`config.mk`:
```
export PLATFORM = asap7
export DESIGN_NAME = axis_iq_deinterleaver
export DESIGN_NICKNAME = d
export VERILOG_FILES = /design/src/rtl/axis_iq_deinterleaver.sv
export SDC_FILE = /design/constraint.sdc
export NUM_CORES = 1
export LEC_CHECK = 0
export BUFFER_PORTS_ARGS = -buffer_cell BUFx2_ASAP7_75t_R
export CAP_MARGIN = 20
export CORE_MARGIN = 2.5
export CORE_UTILIZATION = 51
export CORNER = BC
export CTS_BUF_LIST = BUFx8_ASAP7_75t_R
export DETAILED_ROUTE_END_ITERATION = 8
export PLACE_DENSITY = 0.73
export SLEW_MARGIN = 40
export SYNTH_ARGS = -nofsm -noshare
export SYNTH_HDL_FRONTEND = slang
export SYNTH_SLANG_ARGS = --single-unit
```
`constraint.sdc`:
```
# times in ps, capacitances in fF
create_clock -name clock -period 260 [get_ports clock]
set_input_delay 13 -clock clock [delete_from_list [all_inputs] [get_ports clock]]
set_output_delay 13 -clock clock [all_outputs]
set_load 10 [all_outputs]
```
`src/rtl/axis_iq_deinterleaver.sv`:
```
// Pairs two 4-sample interleaved IQ beats into lock-stepped 8-sample real/imag output words.
// Build option: define AXIS_IQ_SWAP_EN to take Q from the low half and I from the high half of each sample.
module axis_iq_deinterleaver #(
  parameter int unsigned SDATA_WIDTH  = 128,
  parameter int unsigned SAMPLE_WIDTH = 16,
  parameter int unsigned MDATA_WIDTH  = 128,
  parameter int unsigned FCNT_WIDTH   = 16
) (
  input  logic                       clock,
  input  logic                       resetn,
  input  logic [SDATA_WIDTH-1:0]     s_axis_mm2s_tdata,
  input  logic [SDATA_WIDTH/8-1:0]   s_axis_mm2s_tkeep,
  input  logic                       s_axis_mm2s_tvalid,
  output logic                       s_axis_mm2s_tready,
  input  logic                       s_axis_mm2s_tlast,
  output logic [MDATA_WIDTH-1:0]     m_axis_real_tdata,
  output logic [MDATA_WIDTH/8-1:0]   m_axis_real_tkeep,
  output logic                       m_axis_real_tvalid,
  input  logic                       m_axis_real_tready,
  output logic                       m_axis_real_tlast,
  output logic [MDATA_WIDTH-1:0]     m_axis_imag_tdata,
  output logic [MDATA_WIDTH/8-1:0]   m_axis_imag_tkeep,
  output logic                       m_axis_imag_tvalid,
  input  logic                       m_axis_imag_tready,
  output logic                       m_axis_imag_tlast,
  output logic [FCNT_WIDTH-1:0]      frame_count
);
  localparam int unsigned NS  = SDATA_WIDTH / (2 * SAMPLE_WIDTH);
  localparam int unsigned IKB = (2 * SAMPLE_WIDTH) / 8;
  localparam int unsigned OKB = SAMPLE_WIDTH / 8;
  localparam int unsigned MKW = MDATA_WIDTH / 8;

  typedef enum logic {S_EMPTY, S_HALF} state_t;

  state_t                      r_state, w_state_nxt;
  logic [NS*SAMPLE_WIDTH-1:0]  w_beat_i, w_beat_q, r_half_i, r_half_q;
  logic [NS*OKB-1:0]           w_beat_okeep, r_half_okeep;
  logic [MDATA_WIDTH-1:0]      r_out_i, r_out_q;
  logic [MKW-1:0]              r_out_keep;
  logic                        r_out_valid, r_out_last;
  logic [FCNT_WIDTH-1:0]       r_frame_count;
  logic                        w_out_fire, w_in_fire, w_kept;
  logic                        w_half_load, w_single_load, w_pair_load;

  assign w_out_fire         = r_out_valid & m_axis_real_tready & m_axis_imag_tready;
  assign s_axis_mm2s_tready = resetn & (~r_out_valid | w_out_fire);
  assign w_in_fire          = s_axis_mm2s_tvalid & s_axis_mm2s_tready;

  // Partially-qualified samples are zeroed and their output byte qualifiers cleared.
  always_comb begin
    w_beat_i     = '0;
    w_beat_q     = '0;
    w_beat_okeep = '0;
    w_kept       = 1'b0;
    for (int unsigned k = 0; k < NS; k++) begin
      w_kept = &s_axis_mm2s_tkeep[k*IKB +: IKB];
      w_beat_okeep[k*OKB +: OKB] = {OKB{w_kept}};
      if (w_kept) begin
`ifdef AXIS_IQ_SWAP_EN
        w_beat_q[k*SAMPLE_WIDTH +: SAMPLE_WIDTH] = s_axis_mm2s_tdata[2*k*SAMPLE_WIDTH +: SAMPLE_WIDTH];
        w_beat_i[k*SAMPLE_WIDTH +: SAMPLE_WIDTH] = s_axis_mm2s_tdata[(2*k+1)*SAMPLE_WIDTH +: SAMPLE_WIDTH];
`else
        w_beat_i[k*SAMPLE_WIDTH +: SAMPLE_WIDTH] = s_axis_mm2s_tdata[2*k*SAMPLE_WIDTH +: SAMPLE_WIDTH];
        w_beat_q[k*SAMPLE_WIDTH +: SAMPLE_WIDTH] = s_axis_mm2s_tdata[(2*k+1)*SAMPLE_WIDTH +: SAMPLE_WIDTH];
`endif
      end
    end
  end

  always_comb begin
    w_state_nxt   = r_state;
    w_half_load   = 1'b0;
    w_single_load = 1'b0;
    w_pair_load   = 1'b0;
    case (r_state)
      S_EMPTY: begin
        if (w_in_fire) begin
          if (s_axis_mm2s_tlast) begin
            w_single_load = 1'b1;
          end else begin
            w_half_load = 1'b1;
            w_state_nxt = S_HALF;
          end
        end
      end
      S_HALF: begin
        if (w_in_fire) begin
          w_pair_load = 1'b1;
          w_state_nxt = S_EMPTY;
        end
      end
      default: w_state_nxt = S_EMPTY;
    endcase
  end

  always_ff @(posedge clock or negedge resetn) begin
    if (!resetn) begin
      r_state      <= S_EMPTY;
      r_half_i     <= '0;
      r_half_q     <= '0;
      r_half_okeep <= '0;
    end else begin
      r_state <= w_state_nxt;
      if (w_half_load) begin
        r_half_i     <= w_beat_i;
        r_half_q     <= w_beat_q;
        r_half_okeep <= w_beat_okeep;
      end
    end
  end

  // A load in the same cycle as a retire replaces the word without dropping valid.
  always_ff @(posedge clock or negedge resetn) begin
    if (!resetn) begin
      r_out_valid   <= 1'b0;
      r_out_last    <= 1'b0;
      r_out_i       <= '0;
      r_out_q       <= '0;
      r_out_keep    <= '0;
      r_frame_count <= '0;
    end else begin
      if (w_single_load) begin
        r_out_valid <= 1'b1;
        r_out_last  <= 1'b1;
        r_out_i     <= MDATA_WIDTH'(w_beat_i);
        r_out_q     <= MDATA_WIDTH'(w_beat_q);
        r_out_keep  <= MKW'(w_beat_okeep);
      end else if (w_pair_load) begin
        r_out_valid <= 1'b1;
        r_out_last  <= s_axis_mm2s_tlast;
        r_out_i     <= {w_beat_i, r_half_i};
        r_out_q     <= {w_beat_q, r_half_q};
        r_out_keep  <= {w_beat_okeep, r_half_okeep};
      end else if (w_out_fire) begin
        r_out_valid <= 1'b0;
        r_out_last  <= 1'b0;
      end
      if (w_out_fire && r_out_last) begin
        r_frame_count <= r_frame_count + FCNT_WIDTH'(1);
      end
    end
  end

  assign m_axis_real_tdata  = r_out_i;
  assign m_axis_imag_tdata  = r_out_q;
  assign m_axis_real_tkeep  = r_out_keep;
  assign m_axis_imag_tkeep  = r_out_keep;
  assign m_axis_real_tvalid = r_out_valid;
  assign m_axis_imag_tvalid = r_out_valid;
  assign m_axis_real_tlast  = r_out_last;
  assign m_axis_imag_tlast  = r_out_last;
  assign frame_count        = r_frame_count;

endmodule

```
## Word-level counts from Yosys, hierarchy flattened

Cells that the tools add are included.

- Flip-flop bits (word level): 426
- Input bits: 150
- Output and inout bits: 309
- Logic and storage cells: 54

- Add/subtract/negate cells: 1
- Multiplexer cells: 29
- Bitwise operators: 7
- Reductions and logical operators: 7

Operators with widths:

| operator | count |
|---|---|
| $mux W128 | 4 |
| $mux W16 | 10 |
| $add A16 B1 Y16 const B | 1 |
| $reduce_and A4 Y1 | 4 |
| $mux W1 | 14 |
| $and A1 B1 Y1 | 4 |
| $reduce_bool A3 Y1 | 1 |
| $not A1 Y1 | 2 |
| $pmux W1 S2 | 1 |
| $reduce_bool A2 Y1 | 1 |
| $logic_and A1 B1 Y1 | 1 |
| $or A1 B1 Y1 | 1 |

## Logic depth before layout (Yosys ltp)

Gate-level depths: netlist of the first run.

- Word-level depth: 9
- Depth in mapped cells: 7
- Gate-level depth less buffers: 4

## Worst setup path before layout of the first run

Ideal clock, no wire load.

- Path type: flip-flop to flip-flop
- Start: register r_out_valid, in the netlist m_axis_imag_tvalid
- End: register r_out_q[10], in the netlist m_axis_imag_tdata[10]
- Setup time: 14.7 ps
- Arrival: 210.0 ps
- Required time: 245.3 ps
- Path slack: 35.4 ps
- Cell stages (with the launch flop): 8
- Buffers on the path: 3
- Period minus slack after synthesis: 224.6 ps
- Cell sequence: DFFASRHQNx1 > INVx1 > AO221x1 > BUFx3 > BUFx3 > BUFx2 > NAND2x1 > OA21x2

- Word-level cells in the longest chain between the ends: 8
- Elaborated cells on any way between the ends: 12
- Those cells by class: 5 x mux; 6 x bitwise; 1 x reduce/logical

RTL lines:

| what | RTL line | RTL |
|---|---|---|
| start, declared | 40 | `logic r_out_valid, r_out_last;` |
| start signal, assigned | 115 | `r_out_valid <= 1'b0;` |
| start signal, assigned | 123 | `r_out_valid <= 1'b1;` |
| start signal, assigned | 129 | `r_out_valid <= 1'b1;` |
| $and A1 B1 Y1 (2 in series) | 45 | `assign w_out_fire = r_out_valid & m_axis_real_tready & m_axis_imag_tready;` |
| $or A1 B1 Y1 * | 46 | `assign s_axis_mm2s_tready = resetn & (~r_out_valid \| w_out_fire);` |
| $and A1 B1 Y1 * | 46 |  |
| $and A1 B1 Y1 * | 47 | `assign w_in_fire = s_axis_mm2s_tvalid & s_axis_mm2s_tready;` |
| $mux W1 (on tied branches) | 77, 87 |  |
| $mux W1 | 75 | `case (r_state)` |
| $mux W128 or $reduce_bool A2 Y1 (tied branches) | n/a |  |
| end signal, assigned | 126 | `r_out_q <= MDATA_WIDTH'(w_beat_q);` |
| end signal, assigned | 132 | `r_out_q <= {w_beat_q, r_half_q};` |
| end, declared | 38 | `logic [MDATA_WIDTH-1:0] r_out_i, r_out_q;` |

Mark *: on every way between the ends. The rest lies on a longest branch, timed or not.
A chain may end at the register's enable or synchronous reset.

## Worst setup path in the final report of the first run

- Start: register r_out_valid, in the netlist m_axis_imag_tvalid
- End: register r_out_q[100], in the netlist m_axis_imag_tdata[100]

The elaborated chain is that of the path after synthesis.

==> results of run 1 <==
==> kinds of logic (layout without fill, tap and decap cells) <==
logic type	Yosys count	count (layout)	share of synthesized area
compound gates	662	662	0.2313
xor+xnor	13	13	0.007174
buf+inv	472	1411	0.09272
flops	415	415	0.5376
other cells	1	415	0.0001495
simple gates	433	433	0.1311
==> metal layers <==
layer / track usage / part of all wire / up-vias
M1: - / - / 8748
M2: 0.2462 / 0.30 / 13080
M3: 0.2389 / 0.48 / 2253
M4: 0.05955 / 0.17 / 383
M5: 0.03594 / 0.055 / 4
M6: 0 / 0 / 0
M7: 0 / 0 / -
==> flip-flops by register name, indices dropped and copies added (netlist names) <==
register            cells
m_axis_imag_tlast       1
r_state                 1
r_half_okeep            4
m_axis_imag_tdata     128
m_axis_imag_tkeep       8
m_axis_imag_tvalid      1
m_axis_real_tdata     128
r_half_q               64
frame_count            16
r_half_i               64
==> area by class of cell <==
cell class | count | share of cell area
flip-flops and latches | 415 | 0.3997
multi-input cells | 1108 | 0.2749
repair buffers | 1041 | 0.2028
tie cells | 415 | 0.04612
inverters | 286 | 0.03178
clock buffers | 67 | 0.02978
well taps | 174 | 0.01289
clock inverters | 17 | 0.001963
==> placed cells by master, fill, tap and decap left out, drive strengths merged <==
cell       instances
OR2                2
BUF             1108
NOR2             134
TIEHI            415
AND5               2
AND2             133
NAND2            138
XNOR2             13
AND3               1
OR3                7
AND4               6
AOI21            128
OA21             134
INV              303
AO32             133
OAI21              3
OR4                8
AO21             262
AO221              2
DFFASRHQN        415
OR5                2
==> critical path, stage by stage, from the launching register on <==
cell         delay, ps
DFFASRHQNx1         42
AO21x2              16
BUFx3               19
AND4x2              31
BUFx6f              18
AO32x1              37
BUFx2               15
==> worst max-delay path by stage <==
stage,from,end
detailed placement,m_axis_imag_tvalid,r_half_q[51]
finish,m_axis_imag_tvalid,m_axis_imag_tdata[100]
global placement,m_axis_imag_tvalid,r_half_q[50]
CTS,m_axis_imag_tvalid,s_axis_mm2s_tready
global route,m_axis_imag_tvalid,m_axis_imag_tdata[100]
floorplan,m_axis_imag_tvalid,m_axis_imag_tdata[10]
==> stage by stage <==
step                      setup WS (ps)  cells
final                             8.290   3523
after global placement            31.30   2907
after detailed placement          26.84   2907
after CTS                         11.46   3517
after floorplan                   35.37   2410
after global routing              10.11   3523
==> power by group <==
part / switching, W / internal [W] / leakage [nW]
combinational: 0.00294 / 0.00159 / 141
sequential: 0.000491 / 0.00270 / 44.8
clock: 0.000866 / 0.00117 / 10.5
total: 0.00429 / 0.00546 / 197
==> repair_timing <==
item,4_1_cts,5_1_grt
hold buffers,524,0
endpoints found under the setup margin,1,2
setup buffers,2,1
endpoints found under the hold margin,493,0
pin swaps,0,1
==> metrics.cfg, run 1 <==
[worst_setup_path]
regToRegSetupSlack_ps = 8
cp_max_fo = 63
critPathKind = reg -> reg
worstPathArrival_ps = 302
worstSetupEndpointType = flop
rr_endpoint = m_axis_imag_tdata[100]
ff2ff_path_depth = 6
start_kind = flop
reg2reg_from = m_axis_imag_tvalid
critPathRequiredTime_ps = 310

[place]
gp_congestion = 0.5617
hpwlAfterDp_um = 5418
place_area_um2 = 341.0
io_buffers = 458

[timing]
min_period_over_period = 0.9681
setup_viol = 0
worst_pin_slew_ps = 185.2
rsz0062_at_grt = false
final_max_slew_viol_count = 0
fmax_mhz = 3973
skew_ps = 3.988
fin_crit_ps = 251.7
tns_ps = 0
whs_ps = 6.921
max_slew_margin = 0.4213
hold_violations = 0

[clock_tree]
clk_latency_ps = 66
cts_resized = 0
h-tree-depth = 2
clk_pin_slew_worst_paths_ps = 14
root_buffer = BUFx8
cts_tree = built
cts-buffers-inserted = 47
cts_sinks = 415
clockBufferDepth = 3

[synth]
yosys.area.top_type = DFFASRHQNx1
synth.most_common_cell = DFFASRHQNx1
seq_area_frac_synth = 0.5376
synth-warning-count = 1
synth_top_cells_by_count = DFFASRHQNx1 (415), INVx1 (286), AO21x1 (262), BUFx2 (161), NAND2x1 (138)
yosys.area.top_type_share = 0.5376
syn_inst = 1996
synth_area_um2 = 292.7
ys_ff_latch = 415
async_reset_ff_frac = 1.000
ys_top_cells_by_area = DFFASRHQNx1 (54%), AO21x1 (7.8%), AO32x1 (5.3%), AOI21x1 (5.1%), OA21x2 (4.7%)
syn_avg_cell_area_um2 = 0.1466
synth_flop_cell = DFFASRHQNx1
ys_types = 26

[cells_and_area]
layout-drive-gt1-share = 0.4168
utilization = 0.7020
multiInputGateArea_um2 = 108.2
stdcell_area_um2 = 393.6
antenna-diode-count = 0
nFillCells = 2540
fin_nets = 3464
syn_to_final_growth_pct = 34.49
final-seq-area_um2 = 157.3

[floorplan]
pin_count = 459
die-area_um2 = 838.3
die_width_um = 28.95
fp-row-count = 87
start_util = 0.5220
coreArea_um2 = 560.7
dieHeight_um = 28.95

[power_and_ir_drop]
totalPowerFinal_w = 0.009757
power.density_nw_per_um2 = 24790
p_leak_nw = 196.5
ir_worst_vdd_v = 0.007658

[detailed_routing]
wl_m3_um = 4059
wl_m4_um = 1411
drc = 0
detail_route.wl_per_cell_um = 2.407
drt-m2-wl_um = 2543
final_antenna_net_count = 0
first_pass_iters = 4
drt_iter0_drc = 748
vias = 24470
vias_per_cell = 6.946
wirelength_um = 8480

[flow_run]
max-cap-violations = 0

[grt]
grt_start_max_net_pins = 120
grt_pass1_vias = 22490
grt_usage = 0.1183
grt-ovfl-total = 0
grt_pass1_wl_um = 12750

[status]
status = completed

[hold_path]
hp-class = in -> async

(Power assumes the default switching activity.)
==> inputs of run 2 (changes only) <==
CORE_UTILIZATION = 25   (was 51)
PLACE_DENSITY = 0.41   (was 0.73)
REMOVE_ABC_BUFFERS = 1   (was not set)
==> run 2 against run 1 <==
Compared with the run above: setup slack worse by 0.42 ps; final area rose by 3.2%; critical endpoint is now m_axis_imag_tdata[94]; die area increased by 83%; largest power group unchanged; clock skew up 0.49 ps; critical path depth stayed put.
==> metrics.cfg, run 2 (same netlist as run 1, synthesis figures left out) <==
[clock_tree]
cts_tree = built
cts_sinks = 415
clk_pin_slew_worst_paths_ps = 11
clockBufferDepth = 3
root_buffer = BUFx8
cts-buffers-inserted = 54
h-tree-depth = 2
clk_latency_ps = 70

[timing]
skew_ps = 4.483
fin_crit_ps = 252.1
fin_ws_ps = 7.873
setup_viol = 0
final_max_slew_viol_count = 0
rsz0062_at_grt = false
whs_ps = 7.063
worst_pin_slew_ps = 157.4
min_period_over_period = 0.9697
max_slew_margin = 0.5081
hold_violations = 0
fmax_mhz = 3966

[worst_setup_path]
critPathKind = reg -> reg
crit_chain = BUFx3, INVx1, AO221x2, BUFx6f, AO32x1, BUFx2
worstSetupEndpointType = flop
worstPathArrival_ps = 316
start_kind = flop
reg2reg_from = m_axis_imag_tvalid
critPathRequiredTime_ps = 324
critical_path.max_stage_delay_ps = 48
ff2ff_path_depth = 6
rr_endpoint = m_axis_imag_tdata[94]
regToRegSetupSlack_ps = 8
cp_max_fo = 64
cp-startpoint = m_axis_imag_tvalid
crit_end = m_axis_imag_tdata[94]
critPathSlowestCell = AO32x1

[detailed_routing]
vias = 24250
drt-m2-wl_um = 3663
first_pass_iters = 4
wirelength_um = 9506
final_antenna_net_count = 0
vias_per_cell = 6.415
wl_m4_um = 946
drt_iter0_drc = 494
drc = 0
detail_route.wl_per_cell_um = 2.515
wl_m3_um = 4441

[power_and_ir_drop]
p_clk_frac = 0.211
ir_worst_vdd_v = 0.006090
power.density_nw_per_um2 = 24160
swShare = 0.4403
totalPowerFinal_w = 0.009815
p_int_w = 0.005493
p_leak_nw = 201.9
p_comb_frac = 0.465
p_sw_w = 0.004321
seqPwrFrac = 0.324

[cells_and_area]
stdcell_area_um2 = 406.3
antenna-diode-count = 0
syn_to_final_growth_pct = 38.83
layout_common_cells = BUFx2 (1092), DFFASRHQNx1 (415), TIEHIx1 (415)
mostFrequentLayoutCell = BUFx2
nFillCells = 5656
fin_nets = 3588
layout-drive-gt1-share = 0.4376

[grt]
grt_usage = 0.07217
grt-ovfl-total = 0
grt_pass1_wl_um = 13840
grt_pass1_vias = 22810
grt_start_max_net_pins = 90

[floorplan]
pin_count = 459
start_util = 0.2541
die-area_um2 = 1538
fp-row-count = 125
die_width_um = 39.21
coreArea_um2 = 1152
dieHeight_um = 39.21

[place]
io_buffers = 458
gp_congestion = 0.5496
dpl_worst_slack_ps = 22.78
place_area_um2 = 345.7
hpwlAfterDp_um = 6272

[hold_path]
hp-class = in -> reg

[status]
status = completed

[flow_run]
max-cap-violations = 0

-- run 2: worst min path at each step --
stage	start	cells past startpoint	endpoint
detailed placement	resetn	1	r_state
global route	s_axis_mm2s_tvalid	5	m_axis_imag_tkeep[7]
finish	s_axis_mm2s_tvalid	5	m_axis_imag_tkeep[7]
CTS	m_axis_imag_tready	4	frame_count[0]
floorplan	resetn	0	frame_count[0]
global placement	resetn	1	r_state
-- run 2: final cells by class --
cell class	count	area (µm²)	area share
clock inverter	18	0.8894	0.002189
multi-input combinational	1108	108.3	0.2666
timing repair buffer	1158	88.24	0.2172
sequential	415	157.3	0.3872
tap	313	9.127	0.02246
tie	415	18.15	0.04468
inverter	286	12.51	0.03079
clock buffer	67	11.72	0.02885
-- run 2: repair_timing --
item | CTS | global route
hold buffers | 629 | 7
endpoints found under the hold margin | 690 | 13
setup buffers | 2 | 0
setup endpoints to repair | 1 | 0
resized for setup | 8 | 0
-- run 2: worst max-delay path, delay by kind of cell (launching register included) --
kind | cells | cell delay [ps]
DFF | 1 | 42
AOI/OAI and AO/OA | 2 | 86
buffers and inverters | 4 | 69
-- run 2: power by group through the flow --
stage	clock, W	combinational, W	sequential [W]
floorplan	0	0.00361	0.00316
global placement	0	0.00439	0.00322
detailed placement	0	0.00440	0.00322
CTS	0.00213	0.00462	0.00318
global route	0.00222	0.00476	0.00322
finish	0.00207	0.00456	0.00318
-- run 2: layer usage --
layer  GRT usage  up-vias
M1             -     8990
M2        0.1566    13660
M3        0.1431     1251
M4       0.03224      340
M5       0.02103        2
M6             0        2
M7             0        -
-- run 2: per-stage QoR --
stage,utilization,cells,TNS [ps]
floorplan,-,2224,-295995
global placement,0.3001,3053,0
detailed placement,0.3001,3053,0
CTS,0.3515,3770,0
global route,0.3527,3780,0
finish,0.3527,3780,0
==> inputs of run 3 (changes only) <==
BUFFER_PORTS_ARGS = -buffer_cell BUFx4_ASAP7_75t_R   (was -buffer_cell BUFx2_ASAP7_75t_R)
==> run 3 against run 2 <==
Compared with the run above: combinational power rose by 7.5%; first-iteration DRC count is 8.3% lower; final area rose by 1.7%; flip-flop and latch count stayed put; sequential share of layout area fell by 0.64 points; routed wire length up 0.88%; global-route usage grew 0.11 points; critical path depth decreased by 2; clock skew up 1.2 ps; via count fell by 1.4%; non-clock buffer count decreased by 108; count of clock-buffer cells in the layout grew 3; largest power group unchanged.
==> metrics.cfg, run 3 (same netlist as run 1, synthesis figures left out) <==
[detailed_routing]
drc = 0
first_pass_iters = 5
vias = 23920
drt_iter0_drc = 453
final_antenna_net_count = 0
wirelength_um = 9590
detail_route.wl_per_cell_um = 2.606
vias_per_cell = 6.499

[worst_setup_path]
regToRegSetupSlack_ps = 4
worstSetupEndpointType = flop
reg2reg_from = r_state
worstPathArrival_ps = 310
start_kind = flop
cp_top_family = compound AO/OA/AOI/OAI gates
ff2ff_path_depth = 4
crit_chain = AO221x2, BUFx3, AO32x1, BUFx2
critPathSlowestCell = DFFASRHQNx1
critPathRequiredTime_ps = 314
critical_path.max_stage_delay_ps = 56
critPathKind = reg -> reg
cp_num_buf_inv = 2
rr_endpoint = m_axis_real_tdata[87]
cp_max_fo = 59

[grt]
grt_pass1_wl_um = 14000
grt_pass1_vias = 22610
grt_usage = 0.07331
use_m4 = 0.03189
grtUsagem3 = 0.1449
grt_start_max_net_pins = 113
grt.busiest_layer = M2
grt_use_m2 = 0.1596
grt-ovfl-total = 0

[cells_and_area]
layout_common_cells = BUFx2 (528), BUFx4 (457), DFFASRHQNx1 (415), TIEHIx1 (415), INVx1 (303)
nFillCells = 5596
final-seq-area_um2 = 157.3
fin_nets = 3480
antenna-diode-count = 0
layout-drive-gt1-share = 0.4194
stdcell_count = 3680
multiInputGateArea_um2 = 108.3
syn_to_final_growth_pct = 41.16
mostFrequentLayoutCell = BUFx2

[timing]
skew_ps = 5.727
hold_violations = 0
max_slew_margin = 0.4611
fin_crit_ps = 255.8
min_period_over_period = 0.9838
rsz0062_at_grt = false
fmax_mhz = 3909
whs_ps = 8.690
final_max_slew_viol_count = 0
setup_viol = 0
fin_ws_ps = 4.209
worst_pin_slew_ps = 172.4

[place]
gp_congestion = 0.5500
dpl_worst_slack_ps = 28.41
hpwlAfterDp_um = 6375
placed_cells = 3052
io_buffers = 458

[power_and_ir_drop]
ir_worst_vdd_v = 0.005950
p_leak_nw = 215.0
power.density_nw_per_um2 = 24760

[floorplan]
dieHeight_um = 39.21
start_util = 0.2541
coreArea_um2 = 1152
pin_count = 459
die-area_um2 = 1538
die_width_um = 39.21
fp-row-count = 125

[clock_tree]
clk_latency_ps = 70
h-tree-depth = 2
clk_pin_slew_worst_paths_ps = 12
cts_tree = built
clockBufferDepth = 3
root_buffer = BUFx8
cts_sinks = 415
cts-buffers-inserted = 54
cts_resized = 0

[flow_run]
max-cap-violations = 0

[hold_path]
hp-class = in -> async

[status]
status = completed

==> run 3: cell types whose count changed in the layout (fill, tap and decap cells not counted), moves of 2 or more <==
cell	before	now
BUFx6f	24	29
BUFx2	1092	528
BUFx4	0	457
INVx1	298	303
BUFx3	35	28
BUFx16f	4	6
==> run 3: worst max-delay path by stage <==
stage,startpoint,end,cells after the start
final,r_state,m_axis_real_tdata[87],4
after global routing,m_axis_imag_tvalid,m_axis_real_tdata[110],6
after CTS,m_axis_imag_tvalid,m_axis_real_tdata[96],6
after floorplan,m_axis_imag_tvalid,m_axis_imag_tdata[0],3
after global placement,r_state,m_axis_imag_tdata[43],5
after detailed placement,r_state,m_axis_imag_tdata[43],5
==> run 3: tightest hold or removal path, stage by stage <==
cell and delay (ps):
BUFx2 10, BUFx2 11, BUFx2 12, BUFx10 15
BUFx2 39
==> run 3: area by class of cell <==
class | instances | area share
clock buffers | 70 | 0.02965
repair buffers | 1050 | 0.2285
tie cells | 415 | 0.04394
clock inverters | 23 | 0.002682
flip-flops and latches | 415 | 0.3808
multi-input cells | 1108 | 0.2621
well taps | 313 | 0.02209
inverters | 286 | 0.03028
==> run 3: report_power, final <==
group / leakage [nW] / switching (W) / total [W] / internal (W)
logic: 159 / 0.00295 / 0.00490 / 0.00195
registers: 44.8 / 0.000476 / 0.00318 / 0.00270
clock network: 11.1 / 0.000927 / 0.00215 / 0.00123
==> run 3: stage by stage <==
step                      instance area [µm²]  utilization  total power (W)  TNS [ps]
after CTS                               411.5       0.3573          0.01035         0
after global routing                    413.1       0.3587          0.01062         0
after floorplan                         296.1            -         0.006768   -295995
after detailed placement                359.3       0.3119         0.007993         0
final                                   413.1       0.3587          0.01023         0
after global placement                  359.3       0.3119         0.007989         0
==> run 3: layer usage <==
metal | vias to the layer above | routed length (µm)
M4 | 346 | 950
M6 | 0 | 0
M5 | 0 | 473
M1 | 8781 | -
M2 | 13540 | 3697
M7 | - | 0
M3 | 1251 | 4468
==> run 3: repair_timing <==
action / 4_1_cts / 5_1_grt
setup endpoints to repair: 1 / 0
hold buffers: 528 / 0
setup buffers: 1 / 0
hold endpoints to repair: 569 / 0
